==> config.mk <==
export PLATFORM = asap7
export DESIGN_NAME = board_ansi_streamer
export DESIGN_NICKNAME = d
export VERILOG_FILES = /design/src/rtl/board_ansi_streamer.sv
export SDC_FILE = /design/constraint.sdc
export NUM_CORES = 1
export LEC_CHECK = 0
export BUFFER_PORTS_ARGS = -buffer_cell BUFx3_ASAP7_75t_R
export CAP_MARGIN = 20
export CORE_MARGIN = 1.2
export CORE_UTILIZATION = 35
export CORNER = TC
export CTS_BUF_LIST = BUFx16f_ASAP7_75t_R
export DETAILED_ROUTE_END_ITERATION = 7
export MAX_ROUTING_LAYER = M5
export PLACE_DENSITY = 0.52
export SYNTH_ARGS = -nofsm -noshare
export SYNTH_HDL_FRONTEND = slang
export SYNTH_SLANG_ARGS = --single-unit
==> constraint.sdc <==
# times in ps, capacitances in fF
create_clock -name clk -period 620 [get_ports clk]
set_input_delay 93 -clock clk [delete_from_list [all_inputs] [get_ports clk]]
set_output_delay 93 -clock clk [all_outputs]
set_load 1 [all_outputs]
==> src/rtl/board_ansi_streamer.sv <==
// Board-to-terminal streamer: snapshots the Game-of-Life board on start and
// emits one ANSI frame (cursor-home, one byte per cell, CR LF per row) over a
// byte-wide valid/ready stream. All outputs are registered.
module board_ansi_streamer #(
  parameter int unsigned WIDTH      = 8,
  parameter int unsigned HEIGHT     = 8,
  parameter logic [7:0]  ALIVE_CHAR = 8'h4F,
  parameter logic [7:0]  DEAD_CHAR  = 8'h20
) (
  input  logic                      clk,
  input  logic                      rst_n,
  input  logic                      start,
  input  logic [WIDTH*HEIGHT-1:0]   board,
  output logic                      busy,
  output logic                      done,
  output logic [7:0]                tx_data,
  output logic                      tx_valid,
  input  logic                      tx_ready
);

  localparam int unsigned NCells = WIDTH * HEIGHT;
  localparam int unsigned CW     = $clog2(WIDTH + 1);
  localparam int unsigned RW     = $clog2(HEIGHT);
  localparam int unsigned IW     = $clog2(NCells);

  localparam logic [CW-1:0] ColLast = CW'(WIDTH - 1);
  localparam logic [RW-1:0] RowLast = RW'(HEIGHT - 1);

  typedef enum logic [2:0] {StIdle, StHome, StCell, StCr, StLf} state_e;

  state_e            state_q;
  logic [NCells-1:0] snap_q;
  logic [CW-1:0]     col_q;
  logic [RW-1:0]     row_q;
  logic [IW-1:0]     idx_q;   // linear cell index, tracks row*WIDTH+col
  logic [1:0]        home_q;
  logic              xfer;
  logic [IW-1:0]     idx_nxt;

  function automatic logic [7:0] home_byte(input logic [1:0] i);
    case (i)
      2'd0:    return 8'h1B;
      2'd1:    return 8'h5B;
      2'd2:    return 8'h3B;
      default: return 8'h48;
    endcase
  endfunction

  function automatic logic [7:0] cell_char(input logic alive);
    return alive ? ALIVE_CHAR : DEAD_CHAR;
  endfunction

  // Transfer handshake and the index of the cell following the current one.
  assign xfer    = tx_valid & tx_ready;
  assign idx_nxt = idx_q + IW'(1);

  // Frame sequencer; tx_data is preloaded with the next byte on each transfer
  // so the stream runs without bubbles.
  always_ff @(posedge clk or negedge rst_n) begin
    if (!rst_n) begin
      state_q  <= StIdle;
      snap_q   <= '0;
      col_q    <= '0;
      row_q    <= '0;
      idx_q    <= '0;
      home_q   <= '0;
      busy     <= 1'b0;
      done     <= 1'b0;
      tx_valid <= 1'b0;
      tx_data  <= 8'h00;
    end else begin
      done <= 1'b0;
      unique case (state_q)
        StIdle: begin
          if (start) begin
            snap_q   <= board;
            state_q  <= StHome;
            home_q   <= 2'd0;
            busy     <= 1'b1;
            tx_valid <= 1'b1;
            tx_data  <= home_byte(2'd0);
          end
        end
        StHome: begin
          if (xfer) begin
            if (home_q == 2'd3) begin
              state_q <= StCell;
              row_q   <= '0;
              col_q   <= '0;
              idx_q   <= '0;
              tx_data <= cell_char(snap_q[0]);
            end else begin
              home_q  <= home_q + 2'd1;
              tx_data <= home_byte(home_q + 2'd1);
            end
          end
        end
        StCell: begin
          if (xfer) begin
            col_q <= col_q + CW'(1);
            idx_q <= idx_nxt;
            if (col_q == ColLast) begin
              state_q <= StCr;
              tx_data <= 8'h0D;
            end else begin
              tx_data <= cell_char(snap_q[idx_nxt]);
            end
          end
        end
        StCr: begin
          if (xfer) begin
            state_q <= StLf;
            tx_data <= 8'h0A;
          end
        end
        StLf: begin
          if (xfer) begin
            if (row_q == RowLast) begin
              state_q  <= StIdle;
              busy     <= 1'b0;
              done     <= 1'b1;
              tx_valid <= 1'b0;
              tx_data  <= 8'h00;
            end else begin
              // idx_q already points at the first cell of the next row.
              state_q <= StCell;
              row_q   <= row_q + RW'(1);
              col_q   <= '0;
              tx_data <= cell_char(snap_q[idx_q]);
            end
          end
        end
        default: state_q <= StIdle;
      endcase
    end
  end

endmodule
==> results of run 1 <==
## power groups by stage
stage	clock [mW]	sequential (mW)	combinational [mW]
3_3_place_gp	0	0.362	0.535
2_1_floorplan	0	0.335	0.486
4_1_cts	0.181	0.359	0.538
3_5_place_dp	0	0.361	0.537
5_1_grt	0.188	0.364	0.566
6_report	0.179	0.358	0.538
## final cells by class
| class | instances | share of cell area |
|---|---|---|
| multi-input cells | 415 | 0.431 |
| flip-flops and latches | 91 | 0.358 |
| repair buffers | 85 | 0.0784 |
| tie cells | 92 | 0.0417 |
| well taps | 112 | 0.0339 |
| clock buffers | 9 | 0.0300 |
| inverters | 46 | 0.0212 |
| clock inverters | 7 | 0.00560 |
## state kept, by name, summed over array words and instances (netlist names)
signal / cells
idx_q: 6
done: 1
snap_q: 64
tx_valid: 1
tx_data: 7
col_q: 4
row_q: 3
state_q: 3
home_q: 2
## through the flow
step / instances / area [um^2] / power [mW] / utilization / hold WS, ps
after floorplan: 687 / 85.6 / 0.821 / - / 56.0
after global placement: 841 / 93.0 / 0.897 / 0.404 / 62.3
after detailed placement: 841 / 93.0 / 0.898 / 0.404 / 63.6
after CTS: 857 / 96.4 / 1.08 / 0.419 / 59.5
after global routing: 857 / 96.4 / 1.12 / 0.419 / 59.3
final: 857 / 96.4 / 1.07 / 0.419 / 62.2
## placed cells by master (no fill, tap or decap), types with 2 or more instances in the layout
| cell | instances |
|---|---|
| AND2x2 | 27 |
| AND3x1 | 30 |
| AND4x1 | 6 |
| AND5x1 | 3 |
| AO211x2 | 2 |
| AO21x1 | 94 |
| AO221x1 | 4 |
| AO32x1 | 8 |
| AOI211x1 | 3 |
| AOI21x1 | 11 |
| AOI221x1 | 2 |
| BUFx16f | 9 |
| BUFx3 | 84 |
| DFFASRHQNx1 | 91 |
| INVx1 | 45 |
| INVx2 | 3 |
| INVx3 | 2 |
| INVx4 | 2 |
| NAND2x1 | 47 |
| NOR2x1 | 61 |
| OA211x2 | 26 |
| OA21x2 | 15 |
| OA22x2 | 4 |
| OA31x2 | 4 |
| OAI21x1 | 9 |
| OAI22x1 | 2 |
| OR2x2 | 10 |
| OR3x1 | 20 |
| OR4x1 | 9 |
| OR5x1 | 2 |
| TIEHIx1 | 91 |
| XNOR2x1 | 2 |
| XNOR2x2 | 4 |
## logic make-up after synthesis
group                     count (synthesis)  synth area share
other                                     2           0.00107
buffers and inverters                    89            0.0668
AOI/OAI and AO/OA                       192             0.259
and+or+nand+nor                         217             0.238
DFF                                      91             0.423
xor gates and xnor gates                  6            0.0121
## how the worst max path moves through the flow
stage | slack, ps | to | depth (start not counted)
3_3_place_gp | 177 | tx_data[0]$_DFFE_PN0P_ | 9
4_1_cts | 165 | tx_data[0]$_DFFE_PN0P_ | 9
5_1_grt | 141 | tx_data[0]$_DFFE_PN0P_ | 9
6_report | 155 | tx_data[0]$_DFFE_PN0P_ | 9
2_1_floorplan | 279 | tx_data[3]$_DFFE_PN0P_ | 10
3_5_place_dp | 170 | tx_data[0]$_DFFE_PN0P_ | 9
## worst max-delay path: cells and delay by family (launching register included)
kind / cells / cell delay [ps]
simple gates: 1 / 57
flops: 1 / 65
buf+inv: 1 / 88
compound gates: 7 / 215
## routing by layer
| metal | GRT usage | routed length, um | vias up | part of all wire |
|---|---|---|---|---|
| M1 | - | - | 2268 | - |
| M2 | 0.184 | 840 | 3373 | 0.43 |
| M3 | 0.143 | 921 | 347 | 0.47 |
| M4 | 0.0227 | 139 | 61 | 0.071 |
| M5 | 0.0227 | 67 | 0 | 0.034 |
| M6 | - | 0 | 0 | 0 |
| M7 | - | 0 | - | 0 |
==> results.yml, run 1 <==
drt:
  drt-initial-drc-count: 152
  ant_nets: 0
  drtPass1Iterations: 4
  avgRoutedWirePerCell_um: 2.30
  remaining_drc_errors: 0
  vias_per_cell: 7.06
  wl_um: 1970
  vias: 6049
worst_setup_path:
  crit_chain: "BUFx3, NOR2x2, OA221x2, AO21x1, OA211x2, AOI221x1, AO31x2, OA21x2, OA31x2"
  worst-path-max-fanout: 70
  cp-startpoint: "idx_q[1]$_DFFE_PN0P_"
  critPathArrivalTime_ps: 495
  required_ps: 650
  reg2reg_to: "tx_data[0]$_DFFE_PN0P_"
  critPathKind: "register to register"
  start_kind: "register"
  end_kind: "register"
  reg2reg_depth: 9
  cpMaxStageDelayCell: "BUFx3"
  max_stage_delay_ps: 88
  worstReg2RegStart: "idx_q[1]$_DFFE_PN0P_"
  r2r_slack_ps: 155
finish:
  n_fill_cell: 1202
  final_net_count: 808
  seq_area_um2: 34.5
  area_growth_pct: 18.1
  drive_gt1_frac: 0.271
  multi_input_comb_area_um2: 41.6
  diodes: 0
floorplanning:
  rows: 56
  dieArea_um2: 312
  ios: 79
  die_x_um: 17.7
  coreArea_um2: 230
  start_util: 0.354
  die_height_um: 17.7
synthesis:
  syn_avg_cell_area_um2: 0.137
  synthArstFlopShare: 1.00
  ys_seq_area_frac: 0.423
  synth.most_common_cell: "AO21x1"
  synth-seq-cells: 91
  ys.flop_type: "DFFASRHQNx1"
  synth_common_cells: "AO21x1, DFFASRHQNx1, NOR2x1"
  syn_area_um2: 81.6
  yosysWarnings: 1
  syn_inst: 597
  yosysTopAreaCellShare: 0.423
  synth_area_leaders: "DFFASRHQNx1, AO21x1, NOR2x1, NAND2x1, OA211x2"
  post-synth-top-area-cell: "DFFASRHQNx1"
  synth_cell_type_count: 44
global_route:
  gr-total-overflow: 0
  grt_pass1_vias: 5666
  grtUsageTotal: 0.0989
  grt_max_degree: 71
  grt_pass1_wl_um: 3050
timing:
  period_share: 0.751
  finalHoldViolations: 0
  worst_slew_pin_slew_ps: 206
  fin_setup_tns_ps: 0
  rsz0062_at_grt: "false"
  finClkSkew_ps: 4.64
  setup_slack_ps: 155
  fin_crit_ps: 465
  slew_violations: 0
  fmax_ghz: 2.15
  setup_viol: 0
  relSlewSlack: 0.356
placement:
  io_buffers: 77
  gp_congestion: 0.646
  place.detailed.hpwl_um: 1450
  pre_cts_slack_ps: 170
pwr:
  power_frac_seq: 0.333
  p_sw_frac: 0.398
  p_switching_uw: 427
  p_comb_frac: 0.501
  p_per_area_nw_per_um2: 11100
  p_int_uw: 647
  vdd_drop_max_mv: 3.03
  p_leak_nw: 66.2
  power.share.clock: 0.166
clock_tree:
  cts_max_path_buffers: 2
  cts_sinks: 91
  cts_htree_levels: 3
  root_buffer: "BUFx16f"
  cts_hold_buf: 0
  cts_buffers: 9
  post_cts_resized: 0
  clk_latency_ps: 50
  cts_tree: "built"
  postCtsSetupRepairBufs: 0
  path_clk_slew_ps: 13
run_status:
  outcome: "complete, no violations"
flow_run:
  maxCapViolations: 0
min_path:
  hold_depth: 2
  min_to: "snap_q[37]$_DFFE_PN0P_"
  worstHoldStart: "board[37]"
  worstHoldPathType: "input port to register"
No activity file was read; power rests on OpenSTA's default activity.
==> inputs of run 2 (changes only) <==
==> constraint.sdc (replaced) <==
# times in ps, capacitances in fF
create_clock -name clk -period 440 [get_ports clk]
set_input_delay 66 -clock clk [delete_from_list [all_inputs] [get_ports clk]]
set_output_delay 66 -clock clk [all_outputs]
set_load 1 [all_outputs]
==> run 2 against run 1 <==
- setup slack got worse by 120 ps
- via count increased by 0.15%
- largest power group unchanged
- critical path depth unchanged
- global-route usage decreased by 0.053 points
- sequential share of layout area decreased by 0.34 points
- first-iteration DRC count decreased by 3.3%
- critical path type unchanged
- routed wire length decreased by 0.46%
- core utilization increased by 0.40 points
- combinational power increased by 44%
- clock power increased by 41%
- largest cell class unchanged
- die area unchanged
- cell count increased by 0.82%
==> results.yml, run 2 (same netlist as run 1, synthesis figures left out) <==
run_status:
  outcome: "complete, no violations"
global_route:
  grt_pass1_wl_um: 3080
  grt_pass1_vias: 5772
  gr-total-overflow: 0
  grtUsageTotal: 0.0983
  grt_max_degree: 91
pwr:
  vdd_drop_max_mv: 4.69
  p_leak_nw: 67.9
  power_mw: 1.53
  p_per_area_nw_per_um2: 15700
finish:
  drive_gt1_frac: 0.277
  diodes: 0
  final_net_count: 815
  largest_reg_flops: 64
  registers.top_by_ff_count: "snap_q"
  reg_top3: "snap_q (64), tx_data (7), idx_q (6)"
  final_cell_mix: "AO21x1, DFFASRHQNx1, TIEHIx1"
  n_fill_cell: 1178
  area_growth_pct: 19.2
  final_cell_area_um2: 97.3
  final_common_cell: "AO21x1"
timing:
  finClkSkew_ps: 4.94
  slew_violations: 0
  rsz0062_at_grt: "false"
  worst_slew_pin_slew_ps: 217
  fin_setup_tns_ps: 0
  finalHoldViolations: 0
  relSlewSlack: 0.321
  setup_slack_ps: 32.4
  period_share: 0.926
  fin_crit_ps: 408
  fmax_ghz: 2.45
  setup_viol: 0
min_path:
  worstHoldPathType: "input port to async pin"
floorplanning:
  die_height_um: 17.7
  rows: 56
  die_x_um: 17.7
  coreArea_um2: 230
  ios: 79
  dieArea_um2: 312
  start_util: 0.354
clock_tree:
  cts_sinks: 91
  cts_hold_buf: 0
  cts_buffers: 9
  postCtsSetupRepairBufs: 0
  path_clk_slew_ps: 13
  cts_max_path_buffers: 2
  cts_tree: "built"
  root_buffer: "BUFx16f"
  cts_htree_levels: 3
  clk_latency_ps: 50
  post_cts_resized: 0
worst_setup_path:
  end_kind: "register"
  reg2reg_depth: 9
  worstReg2RegStart: "idx_q[1]$_DFFE_PN0P_"
  cpMaxStageDelayCell: "DFFASRHQNx1"
  critPathArrivalTime_ps: 436
  worst-path-max-fanout: 41
  cp-startpoint: "idx_q[1]$_DFFE_PN0P_"
  max_stage_delay_ps: 84
  r2r_slack_ps: 32
  crit_chain: "BUFx10, OR3x2, XNOR2x1, AO21x1, OA211x2, AOI221x1, AO31x2, OA21x2, OA31x2"
  critPathKind: "register to register"
  start_kind: "register"
  required_ps: 469
  reg2reg_to: "tx_data[0]$_DFFE_PN0P_"
placement:
  pre_cts_slack_ps: 44.6
  io_buffers: 77
  place.detailed.hpwl_um: 1450
  gp_congestion: 0.622
  place_area_um2: 93.9
drt:
  ant_nets: 0
  drt-initial-drc-count: 147
  wl_um: 1960
  avgRoutedWirePerCell_um: 2.27
  drtPass1Iterations: 4
  remaining_drc_errors: 0
  vias_per_cell: 7.01
  vias: 6058
flow_run:
  maxCapViolations: 0
[run 2: cell types whose count changed in the layout (fill, tap and decap cells not counted)]
cell	delta
BUFx6f	+5
INVx6	+1
INVx1	+1
INVx4	-1
INVx2	-1
BUFx3	+2
[run 2: power by group]
part	leakage (nW)	internal, mW	switching (mW)
sequential	15.3	0.393	0.109
combinational	47.4	0.384	0.391
clock	5.22	0.147	0.106
[run 2: worst max path at each step]
stage | cells past startpoint | endpoint | slack (ps)
floorplan | 10 | tx_data[3]$_DFFE_PN0P_ | 99
global placement | 9 | tx_data[5]$_DFFE_PN0P_ | 50
detailed placement | 9 | tx_data[0]$_DFFE_PN0P_ | 45
CTS | 9 | tx_data[0]$_DFFE_PN0P_ | 40
global route | 9 | tx_data[0]$_DFFE_PN0P_ | 25
finish | 9 | tx_data[0]$_DFFE_PN0P_ | 32
[run 2: area by class of cell]
type / instances / area, um^2 / area share
tie cells: 92 / 4.02 / 0.0414
flip-flops and latches: 91 / 34.5 / 0.355
inverters: 46 / 2.04 / 0.0210
clock buffers: 9 / 2.89 / 0.0297
well taps: 112 / 3.27 / 0.0336
repair buffers: 92 / 8.46 / 0.0869
multi-input cells: 415 / 41.6 / 0.427
clock inverters: 7 / 0.554 / 0.00569
[run 2: metrics by stage]
step,utilization,hold WS [ps],cells
4_1_cts,0.423,2.63,864
3_5_place_dp,0.408,57.9,848
2_1_floorplan,-,44.8,687
6_report,0.423,5.24,864
3_3_place_gp,0.408,57.9,848
5_1_grt,0.423,2.97,864
[run 2: critical path: cells and delay by family (launching register included)]
kind,cells,cell delay (ps)
compound gates,6,166
xor+xnor,1,25
buf+inv,1,47
flops,1,84
simple gates,1,51
[run 2: routing by layer]
metal / global-route usage / wire length, um
M4: 0.0180 / 116
M5: 0.0253 / 69
M7: - / 0
M6: - / 0
M3: 0.145 / 930
M2: 0.182 / 842
